This design was run with modified .lib files in place of the original ASAP7 PDK's. Gate delays, capacitances and power were changed (see the excerpt below), so these are not the results of the original ASAP7. The PDK's .lef, .gds and wire RC files are unchanged.

$ cat config.mk
export PLATFORM = asap7
export DESIGN_NAME = hazard_sequencer
export DESIGN_NICKNAME = d
export VERILOG_FILES = /design/src/rtl/mips_pkg.sv /design/src/rtl/fwd_unit.sv /design/src/rtl/hazard_sequencer.sv
export SDC_FILE = /design/constraint.sdc
export NUM_CORES = 1
export LEC_CHECK = 0
export ABC_CLOCK_PERIOD_IN_PS = 650
export BUFFER_PORTS_ARGS = -buffer_cell BUFx4_ASAP7_75t_R
export CAP_MARGIN = 10
export CELL_PAD_IN_SITES_DETAIL_PLACEMENT = 2
export CELL_PAD_IN_SITES_GLOBAL_PLACEMENT = 2
export CORE_ASPECT_RATIO = 0.8
export CORE_MARGIN = 2
export CORE_UTILIZATION = 36
export CORNER = TC
export CTS_CLUSTER_SIZE = 40
export DETAILED_ROUTE_END_ITERATION = 10
export PLACE_DENSITY_LB_ADDON = 0.15
export SYNTH_ARGS = -nofsm -noshare
export SYNTH_HDL_FRONTEND = slang
export SYNTH_SLANG_ARGS = --single-unit
export TC_NLDM_LIB_FILES = /design/modified/asap7sc7p5t_AO_RVT_TT_nldm_211120.lib /design/modified/asap7sc7p5t_INVBUF_RVT_TT_nldm_220122.lib /design/modified/asap7sc7p5t_OA_RVT_TT_nldm_211120.lib /design/modified/asap7sc7p5t_SIMPLE_RVT_TT_nldm_211120.lib /design/modified/asap7sc7p5t_SEQ_RVT_TT_nldm_220123.lib
$ cat constraint.sdc
# times in ps, capacitances in fF
create_clock -name clk -period 650 [get_ports clk]
set_input_delay 130 -clock clk [delete_from_list [all_inputs] [get_ports clk]]
set_output_delay 130 -clock clk [all_outputs]
set_load 5 [all_outputs]
$ cat src/rtl/mips_pkg.sv
// Shared MIPS-Lite definitions: opcodes, instruction layout, forwarding
// select and sequencer state encodings, plus source-operand decode helpers.
package mips_pkg;

   localparam logic [5:0] OP_ADD  = 6'h00;
   localparam logic [5:0] OP_ADDI = 6'h01;
   localparam logic [5:0] OP_SUB  = 6'h02;
   localparam logic [5:0] OP_SUBI = 6'h03;
   localparam logic [5:0] OP_MUL  = 6'h04;
   localparam logic [5:0] OP_MULI = 6'h05;
   localparam logic [5:0] OP_OR   = 6'h06;
   localparam logic [5:0] OP_ORI  = 6'h07;
   localparam logic [5:0] OP_AND  = 6'h08;
   localparam logic [5:0] OP_ANDI = 6'h09;
   localparam logic [5:0] OP_XOR  = 6'h0A;
   localparam logic [5:0] OP_XORI = 6'h0B;
   localparam logic [5:0] OP_LDW  = 6'h0C;
   localparam logic [5:0] OP_STW  = 6'h0D;
   localparam logic [5:0] OP_BZ   = 6'h0E;
   localparam logic [5:0] OP_BEQ  = 6'h0F;
   localparam logic [5:0] OP_JR   = 6'h10;
   localparam logic [5:0] OP_HALT = 6'h11;

   // Instruction word layout; rd overlaps imm[15:11].
   typedef struct packed {
      logic [5:0]  opcode;
      logic [4:0]  rs;
      logic [4:0]  rt;
      logic [15:0] imm;
   } instruct_t;

   typedef enum logic [1:0] {
      FWD_RF  = 2'b00,
      FWD_MEM = 2'b01,
      FWD_WB  = 2'b10
   } fwd_sel_t;

   typedef enum logic [1:0] {
      RUN    = 2'b00,
      DRAIN  = 2'b01,
      HALTED = 2'b10
   } seq_state_t;

   // Every defined opcode except HALT reads rs (0x00..0x10 contiguous).
   function automatic logic reads_rs(input logic [5:0] op);
      return (op <= OP_JR);
   endfunction

   // Only R-type ALU ops, STW and BEQ read rt.
   function automatic logic reads_rt(input logic [5:0] op);
      logic r;
      case (op)
         OP_ADD, OP_SUB, OP_MUL, OP_OR, OP_AND, OP_XOR, OP_STW, OP_BEQ: r = 1'b1;
         default:                                                        r = 1'b0;
      endcase
      return r;
   endfunction

endpackage

$ cat src/rtl/fwd_unit.sv
// Forwarding source select for one EX operand; MEM result beats WB data,
// and r0 is never forwarded.
module fwd_unit
   import mips_pkg::*;
(
   input  logic [4:0] ex_src,
   input  logic [4:0] mem_dest,
   input  logic       mem_regwrite,
   input  logic [4:0] wb_dest,
   input  logic       wb_regwrite,
   output logic [1:0] fwd_sel
);

   fwd_sel_t sel;

   // Pick the youngest in-flight producer of ex_src.
   always_comb begin
      // NOTE: assign a default before any branch so no path leaves sel unassigned (that would infer a latch).
      sel = FWD_RF;
      if (mem_regwrite && (mem_dest != 5'd0) && (mem_dest == ex_src))
         sel = FWD_MEM;
      else if (wb_regwrite && (wb_dest != 5'd0) && (wb_dest == ex_src))
         sel = FWD_WB;
   end

   assign fwd_sel = sel;

endmodule

$ cat src/rtl/hazard_sequencer.sv
// Pipeline sequencing controller: load-use stalls, redirect squashing,
// EX operand forwarding, HALT drain and stall/flush performance counters.
module hazard_sequencer
   import mips_pkg::*;
#(
   parameter int CNT_W     = 32,
   parameter int DRAIN_CYC = 3
) (
   input  logic             clk,
   input  logic             rst_n,
   input  logic [31:0]      id_instr,
   input  logic [4:0]       ex_rs,
   input  logic [4:0]       ex_rt,
   input  logic [4:0]       ex_dest,
   input  logic             ex_regWrite,
   input  logic             ex_isLoad,
   input  logic             ex_redirect,
   input  logic [4:0]       mem_dest,
   input  logic             mem_regWrite,
   input  logic [4:0]       wb_dest,
   input  logic             wb_regWrite,
   output logic             pc_stall,
   output logic             ifid_stall,
   output logic             ifid_flush,
   output logic             idex_bubble,
   output logic [1:0]       fwd_a,
   output logic [1:0]       fwd_b,
   output logic             halted,
   output logic [CNT_W-1:0] stall_cnt,
   output logic [CNT_W-1:0] flush_cnt
);

   // Drain counter only has to hold DRAIN_CYC-1.
   localparam int            DC_W        = (DRAIN_CYC > 2) ? $clog2(DRAIN_CYC) : 1;
   localparam logic [DC_W-1:0] DRAIN_START = DC_W'(DRAIN_CYC - 1);

   seq_state_t      state;
   logic [DC_W-1:0] drain_cnt;

   instruct_t id;
   logic      unused_imm;
   logic      uses_rs;
   logic      uses_rt;
   logic      load_use;
   logic      is_halt;

   logic      redirect_evt;
   logic      stall_evt;
   logic      halt_evt;

   logic [1:0] fwd_a_raw;
   logic [1:0] fwd_b_raw;

   assign id         = instruct_t'(id_instr);
   assign unused_imm = ^id.imm;

   // r0 reads are hardwired zero, so they can never depend on a load.
   assign uses_rs  = reads_rs(id.opcode) && (id.rs != 5'd0);
   assign uses_rt  = reads_rt(id.opcode) && (id.rt != 5'd0);
   assign load_use = ex_isLoad && ex_regWrite && (ex_dest != 5'd0) &&
                     ((uses_rs && (ex_dest == id.rs)) || (uses_rt && (ex_dest == id.rt)));
   assign is_halt  = (id.opcode == OP_HALT);

   fwd_unit u_fwd_a (
      .ex_src       (ex_rs),
      .mem_dest     (mem_dest),
      .mem_regwrite (mem_regWrite),
      .wb_dest      (wb_dest),
      .wb_regwrite  (wb_regWrite),
      .fwd_sel      (fwd_a_raw)
   );

   fwd_unit u_fwd_b (
      .ex_src       (ex_rt),
      .mem_dest     (mem_dest),
      .mem_regwrite (mem_regWrite),
      .wb_dest      (wb_dest),
      .wb_regwrite  (wb_regWrite),
      .fwd_sel      (fwd_b_raw)
   );

   // Forwarding ignores sequencer state but is held at 0 during reset.
   assign fwd_a = rst_n ? fwd_a_raw : 2'b00;
   assign fwd_b = rst_n ? fwd_b_raw : 2'b00;

   // Pipeline control from state and hazards; redirect beats load-use beats HALT.
   always_comb begin
      pc_stall     = 1'b0;
      ifid_stall   = 1'b0;
      ifid_flush   = 1'b0;
      idex_bubble  = 1'b0;
      redirect_evt = 1'b0;
      stall_evt    = 1'b0;
      halt_evt     = 1'b0;
      if (rst_n) begin
         case (state)
            RUN: begin
               if (ex_redirect) begin
                  ifid_flush   = 1'b1;
                  idex_bubble  = 1'b1;
                  redirect_evt = 1'b1;
               end else if (load_use) begin
                  pc_stall    = 1'b1;
                  ifid_stall  = 1'b1;
                  idex_bubble = 1'b1;
                  stall_evt   = 1'b1;
               end else if (is_halt) begin
                  // HALT itself flows into ID/EX; only fetch is frozen.
                  pc_stall   = 1'b1;
                  ifid_flush = 1'b1;
                  halt_evt   = 1'b1;
               end
            end
            DRAIN, HALTED: begin
               pc_stall    = 1'b1;
               ifid_flush  = 1'b1;
               idex_bubble = 1'b1;
            end
            default: ;
         endcase
      end
   end

   // Sequencer state, drain countdown, halted flag and performance counters.
   always_ff @(posedge clk) begin
      // NOTE: sequential state uses non-blocking assignments so every register samples pre-edge values.
      if (!rst_n) begin
         state     <= RUN;
         drain_cnt <= '0;
         halted    <= 1'b0;
         stall_cnt <= '0;
         flush_cnt <= '0;
      end else begin
         case (state)
            RUN: begin
               if (redirect_evt) flush_cnt <= flush_cnt + CNT_W'(1);
               if (stall_evt)    stall_cnt <= stall_cnt + CNT_W'(1);
               if (halt_evt) begin
                  state     <= DRAIN;
                  drain_cnt <= DRAIN_START;
               end
            end
            DRAIN: begin
               if (drain_cnt == '0) begin
                  state  <= HALTED;
                  halted <= 1'b1;
               end else begin
                  drain_cnt <= drain_cnt - DC_W'(1);
               end
            end
            HALTED: ;
            default: state <= RUN;
         endcase
      end
   end

endmodule

$ cat asap7_excerpts/config.mk
# Excerpt of asap7/config.mk
# The design's config.mk overrides what is set with ?=.
export DONT_USE_CELLS          = *x1p*_ASAP7* *xp*_ASAP7*
export DONT_USE_CELLS          += SDF* ICG*
export IO_PLACER_H             ?= M4
export IO_PLACER_V             ?= M5
export MIN_ROUTING_LAYER       ?= M2
export MIN_CLK_ROUTING_LAYER   ?= M4
export MAX_ROUTING_LAYER       ?= M7
$ cat asap7_excerpts/tech.lef
# Excerpt of asap7/lef/asap7_tech_1x_201209.lef
LAYER M1
  TYPE ROUTING ;
  DIRECTION VERTICAL ;
  PITCH 0.036 ;
  WIDTH 0.018 ;
END M1
LAYER M2
  TYPE ROUTING ;
  DIRECTION HORIZONTAL ;
  WIDTH 0.018 ;
  PITCH 0.045 0.036 ;
END M2
LAYER M3
  TYPE ROUTING ;
  DIRECTION VERTICAL ;
  PITCH 0.036 ;
  WIDTH 0.018 ;
END M3
LAYER M4
  TYPE ROUTING ;
  DIRECTION HORIZONTAL ;
  PITCH 0.048 ;
  WIDTH 0.024 ;
END M4
LAYER M5
  TYPE ROUTING ;
  DIRECTION VERTICAL ;
  PITCH 0.048 ;
  WIDTH 0.024 ;
END M5
LAYER M6
  TYPE ROUTING ;
  DIRECTION HORIZONTAL ;
  PITCH 0.064 ;
  WIDTH 0.032 ;
END M6
LAYER M7
  TYPE ROUTING ;
  DIRECTION VERTICAL ;
  PITCH 0.064 ;
  WIDTH 0.032 ;
  TYPE ROUTING ;
  DIRECTION VERTICAL ;
END M7
# Excerpt of asap7/lef/asap7sc7p5t_28_R_1x_220121a.lef
SITE asap7sc7p5t
  CLASS CORE ;
  SIZE 0.054 BY 0.270 ;
END asap7sc7p5t
$ cat asap7_excerpts/setRC.tcl
# Excerpt of asap7/setRC.tcl
# Resistance in kohm and capacitance in fF, per um of wire. Final timing uses extracted values instead.
set_layer_rc -layer M2 -resistance 4.62311E-02 -capacitance 1.84542E-01
set_layer_rc -layer M3 -resistance 3.63251E-02 -capacitance 1.53955E-01
set_layer_rc -layer M4 -resistance 2.03083E-02 -capacitance 1.89434E-01
set_layer_rc -layer M5 -resistance 1.93005E-02 -capacitance 1.71593E-01
set_layer_rc -layer M6 -resistance 1.18619E-02 -capacitance 1.76146E-01
set_layer_rc -layer M7 -resistance 1.25311E-02 -capacitance 1.47030E-01
set_wire_rc -signal -resistance 3.23151E-02 -capacitance 1.73323E-01
set_wire_rc -clock -resistance 5.13971E-02 -capacitance 1.44549E-01
$ cat asap7_excerpts/modified/cells.lib
/* Modified .lib (not the original ASAP7 values) */
/* Excerpt of the modified library that the flow read. Cells: for some kinds of gate, the type with
   the most total area after synthesis (run 1). Some cells of the worst setup path after layout (run
   1) are included. Delay tables are given for some arcs of that path, cut to the rows and columns
   near its slews and loads. The other tables are samples, cut to their first index points. Units
   and nominal conditions, the same in each file, are given once. Other cells, attributes and tables
   are omitted. */
/* /design/modified/asap7sc7p5t_AO_RVT_TT_nldm_211120.lib (modified) */
library (asap7sc7p5t_AO_RVT_TT_nldm_211120) {
  delay_model : table_lookup;
  capacitive_load_unit (1,ff);
  leakage_power_unit : "1pW";
  time_unit : "1ps";
  voltage_unit : "1V";
  nom_voltage : 0.7;
  lu_table_template (delay_template_7x7_x1) {
    variable_1 : input_net_transition;
    variable_2 : total_output_net_capacitance;
  }
  cell (AO21x1_ASAP7_75t_R) {
    area : 0.08748;
    pin (Y) {
      direction : output;
      function : "(A1 * A2) + (B)";
      timing () {
        related_pin : "A2";
        timing_sense : positive_unate;
        timing_type : combinational;
        cell_fall (delay_template_7x7_x1) {
          index_1 ("20, 40");
          index_2 ("11.52, 23.04");
          values ( \
            "45.6359, 74.031", \
            "49.5835, 77.9578" \
          );
        }
      }
    }
    pin (A1) {
      direction : input;
      capacitance : 0.483742;
    }
    pin (A2) {
      direction : input;
      capacitance : 0.495917;
    }
    pin (B) {
      direction : input;
      capacitance : 0.496541;
    }
  }
  cell (AOI21x1_ASAP7_75t_R) {
    area : 0.11664;
    leakage_power () {
      value : 371.99;
    }
    pin (Y) {
      direction : output;
      function : "(!A1 * !B) + (!A2 * !B)";
      timing () {
        related_pin : "A1";
        timing_sense : negative_unate;
        timing_type : combinational;
        cell_rise (delay_template_7x7_x1) {
          index_1 ("80, 160");
          index_2 ("0.36, 0.72");
          values ( \
            "13.4155, 15.6547", \
            "17.2301, 20.0275" \
          );
        }
      }
    }
    pin (A1) {
      direction : input;
      capacitance : 0.967892;
    }
    pin (A2) {
      direction : input;
      capacitance : 0.838061;
    }
    pin (B) {
      direction : input;
      capacitance : 0.986902;
    }
  }
}
/* /design/modified/asap7sc7p5t_INVBUF_RVT_TT_nldm_220122.lib (modified) */
library (asap7sc7p5t_INVBUF_RVT_TT_nldm_211120) {
  lu_table_template (delay_template_7x7_x1) {
    variable_1 : input_net_transition;
    variable_2 : total_output_net_capacitance;
  }
  cell (BUFx2_ASAP7_75t_R) {
    area : 0.0729;
    leakage_power () {
      value : 178.718;
    }
    pin (Y) {
      direction : output;
      function : "A";
    }
    pin (A) {
      direction : input;
      capacitance : 0.454137;
    }
  }
  cell (BUFx4_ASAP7_75t_R) {
    area : 0.10206;
    pin (Y) {
      direction : output;
      function : "A";
      timing () {
        related_pin : "A";
        timing_sense : positive_unate;
        timing_type : combinational;
        cell_rise (delay_template_7x7_x1) {
          index_1 ("5, 10");
          index_2 ("2.88, 5.76, 11.52");
          values ( \
            "19.7197, 22.8943, 28.3105", \
            "21.0893, 24.4033, 29.7429" \
          );
        }
      }
    }
    pin (A) {
      direction : input;
      capacitance : 0.457938;
    }
  }
  cell (INVx1_ASAP7_75t_R) {
    area : 0.04374;
    leakage_power () {
      value : 147.849;
    }
    pin (Y) {
      direction : output;
      function : "!A";
      timing () {
        related_pin : "A";
        timing_sense : negative_unate;
        timing_type : combinational;
        cell_rise (delay_template_7x7_x1) {
          index_1 ("5, 10");
          index_2 ("0.72, 1.44, 2.88");
          values ( \
            "4.76593, 6.79046, 10.7471", \
            "6.00256, 8.01497, 11.9459" \
          );
        }
      }
    }
    pin (A) {
      direction : input;
      capacitance : 0.68812;
    }
  }
}
/* /design/modified/asap7sc7p5t_OA_RVT_TT_nldm_211120.lib (modified) */
library (asap7sc7p5t_OA_RVT_TT_nldm_211120) {
  lu_table_template (delay_template_7x7_x1) {
    variable_1 : input_net_transition;
    variable_2 : total_output_net_capacitance;
  }
  cell (OA21x2_ASAP7_75t_R) {
    area : 0.10206;
    leakage_power () {
      value : 423.216;
    }
    pin (Y) {
      direction : output;
      function : "(A1 * B) + (A2 * B)";
      timing () {
        related_pin : "A2";
        timing_sense : positive_unate;
        timing_type : combinational;
        cell_rise (delay_template_7x7_x1) {
          index_1 ("5, 10, 20");
          index_2 ("1.44, 2.88");
          values ( \
            "16.5958, 19.5707", \
            "17.7867, 20.7625", \
            "20.316, 23.319" \
          );
        }
      }
    }
    pin (A1) {
      direction : input;
      capacitance : 0.4382;
    }
    pin (A2) {
      direction : input;
      capacitance : 0.462064;
    }
    pin (B) {
      direction : input;
      capacitance : 0.452397;
    }
  }
}
/* /design/modified/asap7sc7p5t_SIMPLE_RVT_TT_nldm_211120.lib (modified) */
library (asap7sc7p5t_SIMPLE_RVT_TT_nldm_211120) {
  lu_table_template (delay_template_7x7_x1) {
    variable_1 : input_net_transition;
    variable_2 : total_output_net_capacitance;
  }
  power_lut_template (power_template_7x7_x1) {
    variable_1 : input_transition_time;
    variable_2 : total_output_net_capacitance;
  }
  cell (AND3x1_ASAP7_75t_R) {
    area : 0.08748;
    leakage_power () {
      value : 163.231;
    }
    pin (Y) {
      direction : output;
      function : "(A * B * C)";
      timing () {
        related_pin : "A";
        timing_sense : positive_unate;
        timing_type : combinational;
        cell_rise (delay_template_7x7_x1) {
          index_1 ("5, 10, 20");
          index_2 ("0.72, 1.44, 2.88");
          values ( \
            "24.9696, 29.2816, 36.6558", \
            "26.4469, 30.8127, 38.1022", \
            "29.7142, 33.9546, 41.3159" \
          );
        }
      }
      internal_power () {
        related_pin : "C";
        rise_power (power_template_7x7_x1) {
          index_1 ("5, 10, 20");
          index_2 ("0.72, 1.44, 2.88");
          values ( \
            "0.107688, 0.112385, 0.117434", \
            "0.104147, 0.108629, 0.113708", \
            "0.0989259, 0.102993, 0.105516" \
          );
        }
      }
    }
    pin (A) {
      direction : input;
      capacitance : 0.631038;
    }
    pin (B) {
      direction : input;
      capacitance : 0.591726;
    }
    pin (C) {
      direction : input;
      capacitance : 0.59095;
    }
  }
  cell (NAND2x1_ASAP7_75t_R) {
    area : 0.08748;
    leakage_power () {
      value : 194.332;
    }
    pin (Y) {
      direction : output;
      function : "(!A) + (!B)";
      timing () {
        related_pin : "A";
        timing_sense : negative_unate;
        timing_type : combinational;
        cell_rise (delay_template_7x7_x1) {
          index_1 ("5, 10, 20");
          index_2 ("0.72, 1.44, 2.88");
          values ( \
            "6.33003, 8.13819, 11.6649", \
            "7.37642, 9.24394, 12.7589", \
            "9.60793, 11.4402, 14.9987" \
          );
        }
      }
    }
    pin (A) {
      direction : input;
      capacitance : 1.01989;
    }
    pin (B) {
      direction : input;
      capacitance : 1.02004;
    }
  }
  cell (NOR2x1_ASAP7_75t_R) {
    area : 0.08748;
    leakage_power () {
      value : 196.951;
    }
    pin (Y) {
      direction : output;
      function : "(!A * !B)";
      timing () {
        related_pin : "A";
        timing_sense : negative_unate;
        timing_type : combinational;
        cell_rise (delay_template_7x7_x1) {
          index_1 ("5, 10, 20");
          index_2 ("0.72, 1.44, 2.88");
          values ( \
            "7.02708, 9.15136, 13.3362", \
            "8.16553, 10.3066, 14.5132", \
            "9.97305, 12.3555, 16.5847" \
          );
        }
      }
    }
    pin (A) {
      direction : input;
      capacitance : 1.08147;
    }
    pin (B) {
      direction : input;
      capacitance : 1.09855;
    }
  }
  cell (OR2x2_ASAP7_75t_R) {
    area : 0.08748;
    pin (Y) {
      direction : output;
      function : "(A) + (B)";
      timing () {
        related_pin : "A";
        timing_sense : positive_unate;
        timing_type : combinational;
        cell_fall (delay_template_7x7_x1) {
          index_1 ("5, 10, 20, 40");
          index_2 ("1.44, 2.88");
          values ( \
            "17.7018, 20.3114", \
            "18.7465, 21.3484", \
            "20.7247, 23.3282", \
            "24.2568, 26.8823" \
          );
        }
      }
    }
    pin (A) {
      direction : input;
      capacitance : 0.471247;
    }
    pin (B) {
      direction : input;
      capacitance : 0.484311;
    }
  }
  cell (OR4x1_ASAP7_75t_R) {
    area : 0.10206;
    leakage_power () {
      value : 145.676;
    }
    pin (Y) {
      direction : output;
      function : "(A) + (B) + (C) + (D)";
    }
    pin (A) {
      direction : input;
      capacitance : 0.554443;
    }
    pin (B) {
      direction : input;
      capacitance : 0.513225;
    }
    pin (C) {
      direction : input;
      capacitance : 0.509433;
    }
    pin (D) {
      direction : input;
      capacitance : 0.527526;
    }
  }
  cell (OR5x1_ASAP7_75t_R) {
    area : 0.11664;
    pin (Y) {
      direction : output;
      function : "(A) + (B) + (C) + (D) + (E)";
      timing () {
        related_pin : "E";
        timing_sense : positive_unate;
        timing_type : combinational;
        cell_fall (delay_template_7x7_x1) {
          index_1 ("5, 10, 20");
          index_2 ("2.88, 5.76");
          values ( \
            "43.4946, 52.5124", \
            "44.336, 53.3506", \
            "45.7678, 54.7809" \
          );
        }
      }
    }
    pin (A) {
      direction : input;
      capacitance : 0.480495;
    }
    pin (B) {
      direction : input;
      capacitance : 0.43679;
    }
    pin (C) {
      direction : input;
      capacitance : 0.435246;
    }
    pin (D) {
      direction : input;
      capacitance : 0.435831;
    }
    pin (E) {
      direction : input;
      capacitance : 0.470528;
    }
  }
  cell (XNOR2x2_ASAP7_75t_R) {
    area : 0.16038;
    leakage_power () {
      value : 614.996;
    }
    pin (Y) {
      direction : output;
      function : "(A * B) + (!A * !B)";
      timing () {
        related_pin : "A";
        timing_sense : positive_unate;
        timing_type : combinational;
        when : "B";
        cell_rise (delay_template_7x7_x1) {
          index_1 ("5, 10, 20");
          index_2 ("1.44, 2.88");
          values ( \
            "18.0987, 21.1532", \
            "19.053, 22.107", \
            "20.911, 23.9549" \
          );
        }
      }
      internal_power () {
        related_pin : "B";
        when : "!A";
        rise_power (power_template_7x7_x1) {
          index_1 ("5, 10, 20");
          index_2 ("1.44, 2.88, 5.76");
          values ( \
            "0.577835, 0.587084, 0.596173", \
            "0.573164, 0.582029, 0.590785", \
            "0.566284, 0.57515, 0.584403" \
          );
        }
      }
    }
    pin (A) {
      direction : input;
      capacitance : 0.807304;
    }
    pin (B) {
      direction : input;
      capacitance : 0.780489;
    }
  }
}
/* /design/modified/asap7sc7p5t_SEQ_RVT_TT_nldm_220123.lib (modified) */
library (asap7sc7p5t_SEQ_RVT_TT_nldm_220123) {
  lu_table_template (delay_template_7x7) {
    variable_1 : input_net_transition;
    variable_2 : total_output_net_capacitance;
  }
  power_lut_template (passive_power_template_7x1) {
    variable_1 : input_transition_time;
  }
  cell (DFFHQNx1_ASAP7_75t_R) {
    area : 0.2916;
    leakage_power () {
      value : 438.798;
    }
    pin (QN) {
      direction : output;
      function : "IQN";
      timing () {
        related_pin : "CLK";
        timing_sense : non_unate;
        timing_type : rising_edge;
        cell_rise (delay_template_7x7) {
          index_1 ("5, 10");
          index_2 ("0.72, 1.44");
          values ( \
            "37.9773, 41.9244", \
            "39.3752, 43.3267" \
          );
        }
      }
    }
    pin (CLK) {
      direction : input;
      capacitance : 0.389284;
      internal_power () {
        when : "(!D * !QN)";
        fall_power (passive_power_template_7x1) {
          index_1 ("5, 10, 20");
          values ( \
            "0.59679, 0.593221, 0.587086" \
          );
        }
      }
    }
    pin (D) {
      direction : input;
      capacitance : 0.458234;
    }
    ff (IQN,IQNN) {
      clocked_on : "CLK";
      next_state : "!D";
    }
  }
}
Results with the modified .lib:
== Word-level counts from Yosys, hierarchy flattened ==
Memories as Yosys holds them, arrays and structs flattened.
Index checks and enable logic that the tools add are counted.
W data, S select, Z words.
Storage, ports and cells
  register bits: 69
  bits in read-only memories: 16
  output and inout bits: 73
  word-level logic and storage cells: 87
  memories kept: 1
Operators by class
  $add $sub $neg: 3
  order comparisons: 1
  equal/unequal tests: 12
  mux-type cells: 35
  bitwise gates (word level): 1
  reduce and logical (&&, ||, !) cells: 29
Memories
  (no name shown): words 16, width 1, read ports 1, clocked after memory_dff 0, wr ports 0, line mips_pkg.sv:52  | case (op)
Operators by type and width (number)
  $add A32 B1 Y32 const B: 2
  $eq A5 B5 Y1: 6
  $reduce_bool A5 Y1: 5
  $mux W1: 20
  $mux W2: 10
  $logic_and A1 B1 Y1: 13
  $eq A6 B5 Y1 const B: 1
  $le A6 B5 Y1 const B: 1
  $logic_not A2 Y1: 3
  $ne A2 B2 Y1 const B: 3
  $pmux W1 S2: 3
  $pmux W2 S3: 1
  $reduce_and A2 Y1: 3
  $reduce_and A3 Y1: 2
  $pmux W2 S2: 1
  $eq A2 B1 Y1 const B: 1
  $eq A2 B2 Y1 const B: 1
  $reduce_bool A2 Y1: 1
  $reduce_or A2 Y1: 1
  $sub A2 B1 Y2 const B: 1
  $logic_or A1 B1 Y1: 1
  $not A1 Y1: 1

== Logic depth before layout (Yosys ltp) ==
Gate-level depths: netlist (run 1).
  word-level depth: 12
  gate-level depth with buffers: 9

== By module ==
From an unflattened synthesis (run 1), not the netlist that was laid out.
Unflattened totals
  cells, all modules: 525
  area total of the unflattened synthesis: 63.831 sq um
Modules (own cells, without submodules)
  hazard_sequencer: instances 1, cells each 483, area each 58.349 sq um, sequential area each 20.120 sq um
  fwd_unit: instances 2, cells each 21, area each 2.741 sq um, sequential area each 0.000 sq um

== Worst setup path before layout (run 1) ==
OpenSTA, ideal clock, no wires.
  path kind: input -> output
  from: in id_instr[28]
  to: out pc_stall
  arrival time: 312.0 ps
  data required time: 520.0 ps
  path slack: 208.0 ps
  cell stages on the path: 8
  path through: AND2x2 XOR2x2 OR5x1 AO21x1 BUFx2 BUFx2 AOI21x1 OA21x2
Between the ends
  cells in the longest elaborated chain, start to end: 10
Ends and longest elaborated chain
  start: declaration: line hazard_sequencer.sv:11  | input logic [31:0] id_instr,
  $mem_v2 Z16 W1
  $mux W1: line mips_pkg.sv:52
  $logic_and A1 B1 Y1: line hazard_sequencer.sv:59  | assign uses_rt = reads_rt(id.opcode) && (id.rt != 5'd0);
  $logic_and A1 B1 Y1: line hazard_sequencer.sv:61  | ((uses_rs && (ex_dest == id.rs)) || (uses_rt && (ex_dest == id.rt)));
  $logic_or A1 B1 Y1: line hazard_sequencer.sv:61
  $logic_and A1 B1 Y1: line hazard_sequencer.sv:60  | assign load_use = ex_isLoad && ex_regWrite && (ex_dest != 5'd0) &&
  $mux W1 *: line hazard_sequencer.sv:102  | end else if (load_use) begin
  $mux W1 *: line hazard_sequencer.sv:98  | if (ex_redirect) begin
  $pmux W1 S2 *: line hazard_sequencer.sv:96  | case (state)
  $mux W1 *: line hazard_sequencer.sv:95  | if (rst_n) begin
  end: declaration: line hazard_sequencer.sv:22  | output logic pc_stall,
Every way passes the cells marked *; elsewhere a longest branch is shown, timed or not.

== Final worst setup path (run 1) ==
  from: in id_instr[30]
  to: out pc_stall
Between the ends
  cells in the longest elaborated chain, start to end: 10
Ends and longest elaborated chain (line)
  parallel branches: the longest is 6 deep, another holds $le A6 B5 Y1
  $mux W1 *: hazard_sequencer.sv:102
  $mux W1 *: hazard_sequencer.sv:98
  $pmux W1 S2 *: hazard_sequencer.sv:96
  $mux W1 *: hazard_sequencer.sv:95
Mark *: on every way between the ends.

== Use of the excerpt's cells after synthesis (run 1) ==
Instances and area
  DFFHQNx1: number 69, area of all instances 20.120 sq um
  XNOR2x2: number 41, area of all instances 6.576 sq um
  AND3x1: number 41, area of all instances 3.587 sq um
  INVx1: number 74, area of all instances 3.237 sq um
  OR4x1: number 31, area of all instances 3.164 sq um
  AOI21x1: number 19, area of all instances 2.216 sq um
  OA21x2: number 20, area of all instances 2.041 sq um
  BUFx2: number 27, area of all instances 1.968 sq um
  NAND2x1: number 22, area of all instances 1.925 sq um
  OR5x1: number 15, area of all instances 1.750 sq um
  AO21x1: number 18, area of all instances 1.575 sq um
  NOR2x1: number 18, area of all instances 1.575 sq um
  OR2x2: number 18, area of all instances 1.575 sq um
  types not in the excerpt (15): number 105, area of all instances 11.329 sq um
  total: number 518, area of all instances 62.636 sq um

== Cell delays on the worst setup path of the routed design (run 1) ==
Extracted parasitics: loads include the wires, and delays are computed at the effective capacitance, not at the whole load.
Start of the path
  path kind: input -> output
  input arrival: 130.0 ps
Arcs
  BUFx4: timing arc A->Y, transitions fall->fall, input wire delay 0.1 ps, slew at the input 0.3 ps, load capacitance 3.35 fF, arc delay 20.9 ps
  OR2x2: timing arc A->Y, transitions fall->fall, input wire delay 0.2 ps, slew at the input 11.6 ps, load capacitance 1.95 fF, arc delay 19.9 ps
  AO221x1: timing arc C->Y, transitions fall->fall, input wire delay 0.2 ps, slew at the input 10.0 ps, load capacitance 0.58 fF, arc delay 22.7 ps
  OR5x1: timing arc E->Y, transitions fall->fall, input wire delay 0.0 ps, slew at the input 8.4 ps, load capacitance 3.31 fF, arc delay 45.2 ps
  AO21x1: timing arc A2->Y, transitions fall->fall, input wire delay 0.3 ps, slew at the input 27.1 ps, load capacitance 14.28 fF, arc delay 51.9 ps
  AOI21x1: timing arc A1->Y, transitions fall->rise, input wire delay 4.0 ps, slew at the input 82.9 ps, load capacitance 0.56 fF, arc delay 14.8 ps
  OA21x2: timing arc A2->Y, transitions rise->rise, input wire delay 0.0 ps, slew at the input 16.8 ps, load capacitance 1.27 fF, arc delay 19.1 ps
  BUFx4: timing arc A->Y, transitions rise->rise, input wire delay 0.3 ps, slew at the input 9.4 ps, load capacitance 5.55 fF, arc delay 23.5 ps
End of the path
  arrival time: 354.1 ps
  data required time: 520.0 ps
  path slack: 165.9 ps

Results with the modified .lib:
==> results.json, run 1 <==
{
  "total_leakage_power_nw": 149,
  "cp_cell_sequence": "BUFx4, OR2x2, AO221x1, OR5x1, AO21x1, AOI21x1, OA21x2, BUFx4",
  "yosysUniqueCellTypes": 28,
  "viasPerCell": 6.91,
  "hold_viol": 0,
  "m2_length_microns": 639,
  "fmax_mhz": 2070,
  "critical-path-top-delay-family": "compound AO/OA/AOI/OAI gates",
  "vdd_ir_drop_max_uv": 1130,
  "wl_per_cell_microns": 2.27,
  "clkSlewWorstSetupHoldPaths_ps": 18,
  "post-dp-hpwl_microns": 1280,
  "worstRegToRegCells": 6,
  "io_pins": 137,
  "root_buffer": "BUFx4",
  "critPathCaptureType": "primary output",
  "critPathMaxStageDelay_ps": 52,
  "powerDensity_mw_per_mm2": 3510,
  "htreeDepth": 3,
  "cts_max_path_buffers": 2,
  "cpMaxStageDelayCell": "AO21x1",
  "hold_buffers": 0,
  "period_minus_slack_ps": 484,
  "vias": 4915,
  "insertion_delay_ps": 51,
  "slew_headroom": 0.507,
  "hold_class": "reg -> reg",
  "ys_seq_area_frac": 0.321,
  "startpoint": "id_instr[30]",
  "drc": 0,
  "cts_setup_buffers": 0,
  "r2r_start": "stall_cnt[0]",
  "antenna_cells": 0,
  "hold_ws_ps": 52.3,
  "worstMarginPinSlew_ps": 158,
  "areaGrowthSynthToFinish_pct": 23.1,
  "dieHeight_microns": 15.8,
  "cts_resized": 0,
  "dp.cells": 695,
  "drv_cap": 0,
  "r2r-end": "stall_cnt[18]",
  "syn_nets": 582,
  "r2r_setup_slack_ps": 293,
  "slew_violations": 0,
  "setup_viol": 0,
  "core_sq_um": 171,
  "grt.total_usage": 0.0667,
  "ys_ff_latch": 69,
  "worstSetupPathType": "in -> out",
  "grt_pass1_wl_microns": 2550,
  "crit_fanout": 18,
  "rsz0062_at_grt": "false",
  "timing.setup.tns_ps": 0,
  "grt_pass1_vias": 4989,
  "holdPathEnd": "stall_cnt[22]",
  "skew_ps": 3.43,
  "worstPathRequired_ps": 520,
  "die_area_sq_um": 296,
  "start_util": 0.367,
  "wl_m3_microns": 735,
  "ys_warn_count": 1,
  "finalCritPeriodShare": 0.745,
  "timing.critical_path.mode_cell": "BUFx4",
  "nNetsFinal": 684,
  "arrival_ps": 354,
  "min_from": "stall_cnt[22]",
  "clock_sinks": 69,
  "drtIter0Drc": 93,
  "place.gp.congestion": 0.538,
  "ant_nets": 0,
  "first_pass_iters": 3,
  "drt_wl_total_microns": 1610,
  "status": "finished, final reports clean",
  "die_w_microns": 18.7,
  "drive_above_1_share": 0.413,
  "cts_tree": "done",
  "syn_area_per_cell_sq_um": 0.121,
  "synth_cells": 518,
  "row_count": 43,
  "startpoint_type": "input port",
  "numPortBuffers": 120,
  "cts_inserted_buffers": 9,
  "instances_no_fill": 711,
  "grt-ovfl-total": 0,
  "min_path_cells": 1,
  "wl_m4_microns": 161,
  "crit_buf_inv": 2,
  "synth_area_sq_um": 62.6,
  "grt_max_degree": 71
}
per-stage QoR:
stage | setup slack, ps | util | instance area [sq um] | power (mW)
3_3_place_gp | 170 | 0.441 | 75.1 | 0.169
5_1_grt | 156 | 0.452 | 77.1 | 0.277
6_report | 166 | 0.452 | 77.1 | 0.270
4_1_cts | 167 | 0.452 | 77.1 | 0.273
2_1_floorplan | 208 | - | 62.6 | 0.156
3_5_place_dp | 168 | 0.441 | 75.1 | 0.170
routing by layer:
layer / share of wire / vias to the layer above / GRT usage
M3: 0.46 / 213 / 0.127
M6: 0 / 0 / 0
M5: 0.046 / 0 / 0.0213
M1: - / 1966 / -
M2: 0.40 / 2652 / 0.139
M7: 0 / - / 0
M4: 0.10 / 84 / 0.0397
worst reg2reg max path, delay by kind of cell (launching register included):
| family | cells | stage delay [ps] |
|---|---|---|
| simple gates | 4 | 197 |
| compound gates | 2 | 90 |
| flops | 1 | 60 |
synthesized netlist by cell type (all sizes together):
cell type	count	area share
INV	74	0.052
DFFHQN	69	0.32
AND3	41	0.057
XNOR2	41	0.10
OR3	31	0.043
OR4	31	0.051
BUF	30	0.037
AND2	26	0.036
NAND2	22	0.031
OA21	20	0.033
AOI21	19	0.035
AO21	18	0.025
NOR2	18	0.025
OR2	18	0.025
OR5	15	0.028
OAI21	11	0.020
OA211	10	0.019
AND4	5	0.0081
XOR2	5	0.013
AND5	4	0.0074
AOI211	3	0.0084
AO221	2	0.0047
NAND3	2	0.0051
AO211	1	0.0037
AOI221	1	0.0033
NOR3	1	0.0026
cells in the final DEF (no fill, tap or decap), drive strengths merged, types with 3 or more instances in the layout:
| cell type | netlist | routed |
|---|---|---|
| DFFHQN | 69 | 69 |
| XNOR2 | 41 | 41 |
| INV | 74 | 77 |
| AND5 | 4 | 4 |
| OA211 | 10 | 10 |
| OA21 | 20 | 20 |
| AND4 | 5 | 5 |
| OR4 | 31 | 31 |
| NAND2 | 22 | 22 |
| AOI21 | 19 | 19 |
| OAI21 | 11 | 11 |
| AND3 | 41 | 41 |
| AND2 | 26 | 26 |
| NOR2 | 18 | 18 |
| BUF | 30 | 134 |
| OR3 | 31 | 31 |
| OR5 | 15 | 15 |
| AOI211 | 3 | 3 |
| OR2 | 18 | 18 |
| XOR2 | 5 | 5 |
| AO21 | 18 | 18 |
cell type report:
type / instances / area [sq um]
Clock buffer: 13 / 1.74
Clock inverter: 3 / 0.219
Fill cell: 1110 / 93.4
Inverter: 74 / 3.24
Multi-Input combinational cell: 345 / 36.9
Sequential cell: 69 / 20.1
Tap cell: 86 / 2.51
Timing Repair Buffer: 121 / 12.3
state kept, by name, indices dropped and copies added (netlist names):
signal and count:
stall_cnt 32, drain_cnt 2, state 2, flush_cnt 32, halted 1
report_power, final:
group	switching, mW	internal, mW	leakage [nW]
clock network	0.0426	0.0628	3.68
registers	0.000279	0.131	28.8
logic	0.0126	0.0208	116
kinds of logic after synthesis:
kind of cell           count (synthesis)  synth area share
XOR/XNOR                              46             0.118
AO/OA/AOI/OAI                         85             0.152
buffers and inverters                104            0.0892
AND/OR/NAND/NOR                      214             0.320
flip-flops                            69             0.321
worst max path at each step:
stage | to | slack, ps | depth (start not counted)
after floorplan | pc_stall | 208 | 8
after global placement | pc_stall | 170 | 8
after detailed placement | pc_stall | 168 | 8
after CTS | pc_stall | 167 | 8
after global routing | pc_stall | 156 | 8
final | pc_stall | 166 | 8
Note: power is estimated with default switching activity, not from simulation.
==> run 2: changes to the inputs <==
Settings changed: ABC_CLOCK_PERIOD_IN_PS 650 to 490, CORE_UTILIZATION 36 to 33.
Clock period 650 ps to 490 ps, I/O delays scaled along.
Results with the modified .lib:
==> run 2 against run 1 <==
First-iteration DRC count up 20%. Clock-buffer cell count down 1. Critical endpoint is now ifid_stall. Setup slack worse by 80 ps.
==> results.json, run 2 (synthesized netlist as in run 1, its figures left out) <==
{
  "status": "finished, final reports clean",
  "total_leakage_power_nw": 149,
  "worstRegToRegCells": 7,
  "layout_commonest_cell": "BUFx4",
  "cp_cell_sequence": "BUFx4, INVx1, OR3x1, INVx1, OA211x2, BUFx4",
  "drtIter0Drc": 112,
  "root_buffer": "BUFx4",
  "crit_buf_inv": 4,
  "insertion_delay_ps": 52,
  "nNetsFinal": 686,
  "timing.setup.tns_ps": 0,
  "crit_end": "ifid_stall",
  "r2r_start": "stall_cnt[0]",
  "grt_max_degree": 42,
  "dieHeight_microns": 16.3,
  "cp.depth": 6,
  "place.gp.congestion": 0.543,
  "period_minus_slack_ps": 404,
  "top_regs": "flush_cnt (32), stall_cnt (32)",
  "grt-ovfl-total": 0,
  "wl_per_cell_microns": 2.24,
  "die_w_microns": 19.4,
  "htreeDepth": 3,
  "startpoint": "rst_n",
  "cts_max_path_buffers": 2,
  "row_count": 45,
  "ant_nets": 0,
  "hold_ws_ps": 51.0,
  "slew_headroom": 0.669,
  "io_pins": 137,
  "vdd_ir_drop_max_uv": 1090,
  "cts_resized": 0,
  "rsz0062_at_grt": "false",
  "grt_pass1_vias": 5007,
  "critPathMaxStageDelay_ps": 44,
  "antenna_cells": 0,
  "r2r_setup_slack_ps": 179,
  "critPathCaptureType": "primary output",
  "place_area_sq_um": 75.4,
  "fmax_mhz": 2480,
  "worstSetupPathType": "in -> out",
  "post-dp-hpwl_microns": 1290,
  "first_pass_iters": 3,
  "arrival_ps": 306,
  "clock_sinks": 69,
  "die_area_sq_um": 317,
  "clkSlewWorstSetupHoldPaths_ps": 19,
  "vias": 4881,
  "viasPerCell": 6.81,
  "worstMarginPinSlew_ps": 106,
  "cts_inserted_buffers": 9,
  "start_util": 0.336,
  "core_sq_um": 186,
  "cpMaxStageDelayCell": "OR3x1",
  "critical-path-top-delay-family": "buffers and inverters",
  "startpoint_type": "input port",
  "hold_class": "reg -> reg",
  "drv_cap": 0,
  "drt_wl_total_microns": 1600,
  "skew_ps": 3.71,
  "finalCritPeriodShare": 0.824,
  "worstPathRequired_ps": 392,
  "hold_viol": 0,
  "numPortBuffers": 120,
  "powerDensity_mw_per_mm2": 4490,
  "drc": 0,
  "hold_buffers": 0,
  "grt.total_usage": 0.0612,
  "drive_above_1_share": 0.415,
  "fill_cells": 1203,
  "grt_pass1_wl_microns": 2530,
  "finish.instance_area_sq_um": 77.2,
  "areaGrowthSynthToFinish_pct": 23.3,
  "cts_tree": "done",
  "mostFrequentLayoutCells": "BUFx4 (129), INVx1 (74), DFFHQNx1 (69)",
  "setup_viol": 0,
  "cts_setup_buffers": 0,
  "slew_violations": 0,
  "crit_fanout": 34,
  "r2r-end": "stall_cnt[15]"
}
==> run 2: cell count changes in the layout (fill, tap and decap cells not counted), sizes merged <==
cell | previous run | this run
INV | 77 | 78
BUF | 134 | 135
==> run 2: routing by layer <==
layer	wire length [microns]	share of wire	vias up	GRT usage
M1	-	-	1970	-
M2	650	0.41	2603	0.124
M3	713	0.44	229	0.116
M4	156	0.097	79	0.0375
M5	84	0.052	0	0.0219
M6	0	0	0	0
M7	0	0	-	0
==> run 2: area by class of cell <==
cell class	count	area [sq um]	area share
multi-input cells	345	36.9	0.478
flip-flops and latches	69	20.1	0.261
inverters	74	3.24	0.0419
clock inverters	4	0.277	0.00359
clock buffers	12	1.50	0.0195
repair buffers	123	12.5	0.162
well taps	90	2.62	0.0340
==> run 2: report_power, final <==
part,internal (mW),switching (mW),total [mW]
combinational,0.0276,0.0167,0.0445
sequential,0.174,0.000359,0.174
clock,0.0718,0.0562,0.128
total,0.273,0.0733,0.347
==> run 2: worst reg2reg max path, delay by kind of cell (launching register included) <==
| kind | cells | stage delay [ps] |
|---|---|---|
| AO/OA/AOI/OAI | 2 | 28 |
| AND/OR/NAND/NOR | 4 | 184 |
| buffers and inverters | 1 | 29 |
| flip-flops | 1 | 61 |
==> run 2: how the worst min path moves through the flow <==
stage | cells past startpoint | start | slack (ps) | endpoint
3_3_place_gp | 1 | stall_cnt[22] | 52 | stall_cnt[22]
5_1_grt | 1 | stall_cnt[22] | 55 | stall_cnt[22]
4_1_cts | 1 | stall_cnt[22] | 52 | stall_cnt[22]
3_5_place_dp | 1 | stall_cnt[22] | 52 | stall_cnt[22]
2_1_floorplan | 1 | stall_cnt[22] | 49 | stall_cnt[22]
6_report | 1 | stall_cnt[22] | 51 | stall_cnt[22]
==> run 2: through the flow <==
stage | instances | power, mW | worst slack [ps] | utilization
6_report | 717 | 0.347 | 86.1 | 0.414
5_1_grt | 717 | 0.356 | 75.4 | 0.414
4_1_cts | 717 | 0.350 | 92.3 | 0.414
3_5_place_dp | 701 | 0.225 | 92.6 | 0.405
3_3_place_gp | 701 | 0.225 | 91.7 | 0.405
2_1_floorplan | 518 | 0.207 | 112 | -
==> run 3: changes to the inputs <==
Settings changed: ABC_CLOCK_PERIOD_IN_PS 490 to 337, CORE_UTILIZATION 33 to 30.
Clock period 490 ps to 337 ps, I/O delays scaled along.
Results with the modified .lib:
==> run 3 against run 2 <==
Core utilization shrank 3.3 points. Critical path depth grew 1. Final area grew 0.83%. Die area grew 7.7%. Non-clock buffer count grew 7. Register-to-register slack lost 150 ps. Cell count grew 1.5%. Clock-buffer cell count is the same. Sequential power grew 45%. Combinational power grew 46%. Power grew 44%. Sequential share of layout area shrank 0.21 points. Critical endpoint is now idex_bubble.
==> results.json, run 3 (synthesized netlist as in run 1, its figures left out) <==
{
  "status": "finished, final reports clean",
  "dp.cells": 712,
  "cpMaxStageDelayCell": "AND5x1",
  "worstRegToRegCells": 7,
  "r2r_setup_slack_ps": 32,
  "drc": 0,
  "ant_nets": 0,
  "cts_tree": "done",
  "wl_m4_microns": 153,
  "final_util": 0.381,
  "numPortBuffers": 120,
  "grt_pass1_vias": 5022,
  "areaGrowthSynthToFinish_pct": 24.3,
  "nNetsFinal": 693,
  "fill_cells": 1276,
  "critical-path-top-delay-family": "simple AND/OR/NAND/NOR gates",
  "p_int_uw": 389,
  "start_util": 0.307,
  "grt_pass1_wl_microns": 2620,
  "crit_end": "idex_bubble",
  "crit_fanout": 4,
  "netSwitchingPower_uw": 110,
  "vdd_ir_drop_max_uv": 2550,
  "cts_setup_buffers": 0,
  "dieHeight_microns": 16.9,
  "grt-ovfl-total": 0,
  "cts_resized": 0,
  "row_count": 47,
  "arrival_ps": 254,
  "io_pins": 137,
  "powerDensity_mw_per_mm2": 6410,
  "cp_cell_sequence": "BUFx4, XNOR2x2, AND3x1, AND5x1, OA21x2, OA21x2, BUFx4",
  "first_pass_iters": 4,
  "clock_sinks": 69,
  "place.gp.congestion": 0.536,
  "seqPwrFrac": 0.507,
  "power_frac_comb": 0.130,
  "wl_m3_microns": 735,
  "startpoint_type": "input port",
  "worstMarginPinSlew_ps": 150,
  "r2r_start": "stall_cnt[1]",
  "instances_no_fill": 728,
  "clkSlewWorstSetupHoldPaths_ps": 18,
  "worstPathRequired_ps": 270,
  "crit_buf_inv": 2,
  "total_leakage_power_nw": 151,
  "m2_length_microns": 693,
  "startpoint": "ex_dest[3]",
  "period_minus_slack_ps": 321,
  "mostFrequentLayoutCells": "BUFx4 (129), INVx1 (74), DFFHQNx1 (69)",
  "p_clk_frac": 0.363,
  "die_area_sq_um": 341,
  "grt_max_degree": 70,
  "top_regs": "flush_cnt (32), stall_cnt (32)",
  "hold_viol": 0,
  "vias": 4838,
  "hold_class": "in -> reg",
  "place_ws_ps": 14.9,
  "drive_above_1_share": 0.421,
  "setup_slack_ps": 15.5,
  "grt.total_usage": 0.0592,
  "timing.setup.tns_ps": 0,
  "drt_wl_total_microns": 1670,
  "setup_viol": 0,
  "layout_commonest_cell": "BUFx4",
  "cts_max_path_buffers": 2,
  "hold_buffers": 0,
  "critPathMaxStageDelay_ps": 52,
  "swShare": 0.220,
  "skew_ps": 3.12,
  "fmax_mhz": 3110,
  "post-dp-hpwl_microns": 1330,
  "slew_headroom": 0.532,
  "viasPerCell": 6.65,
  "wl_per_cell_microns": 2.29,
  "drtIter0Drc": 110,
  "cts_inserted_buffers": 9,
  "root_buffer": "BUFx4",
  "core_sq_um": 204,
  "finalCritPeriodShare": 0.954,
  "worstSetupPathType": "in -> out",
  "min_from": "rst_n",
  "rsz0062_at_grt": "false",
  "r2r-end": "stall_cnt[21]",
  "antenna_cells": 0,
  "die_w_microns": 20.2,
  "insertion_delay_ps": 51,
  "drv_cap": 0,
  "slew_violations": 0,
  "htreeDepth": 3,
  "critPathCaptureType": "primary output",
  "cp.depth": 7
}
## run 3: tightest hold or removal path: cells and delay by family
kind            cells  cell delay, ps
compound gates      1               8
buf+inv             2              34
## run 3: worst min-delay path by stage
stage                     to  slack, ps  cells after the start
2_1_floorplan  stall_cnt[22]         49                      1
3_3_place_gp   stall_cnt[22]         52                      1
3_5_place_dp   stall_cnt[22]         54                      1
4_1_cts         stall_cnt[7]         47                      3
5_1_grt         stall_cnt[7]         49                      3
6_report        stall_cnt[7]         49                      3
## run 3: power groups by stage
stage               combinational [mW]  clock, mW  sequential, mW
floorplan                       0.0381          0           0.263
global placement                0.0648          0           0.263
detailed placement              0.0657          0           0.263
CTS                             0.0658      0.186           0.253
global route                    0.0679      0.194           0.253
finish                          0.0651      0.181           0.253
## run 3: metal layers
metal	vias up	global-route usage	part of all wire
M6	0	0	0
M4	77	0.0343	0.092
M3	188	0.111	0.44
M2	2589	0.124	0.42
M7	-	0	0
M5	0	0.0209	0.050
M1	1984	-	-
## run 3: area by class of cell
type	count	area [sq um]	area share
multi-input cells	345	36.9	0.474
inverters	74	3.24	0.0416
well taps	94	2.74	0.0352
clock buffers	12	1.40	0.0180
flip-flops and latches	69	20.1	0.258
clock inverters	4	0.292	0.00375
repair buffers	130	13.1	0.169
## run 3: stage by stage
step                power (mW)  hold slack (ps)  instance area (sq um)
floorplan                0.301             48.8                   62.6
global placement         0.327             52.1                   76.2
detailed placement       0.328             53.7                   76.2
CTS                      0.505             46.8                   77.8
global route             0.514             49.0                   77.8
finish                   0.499             49.1                   77.8
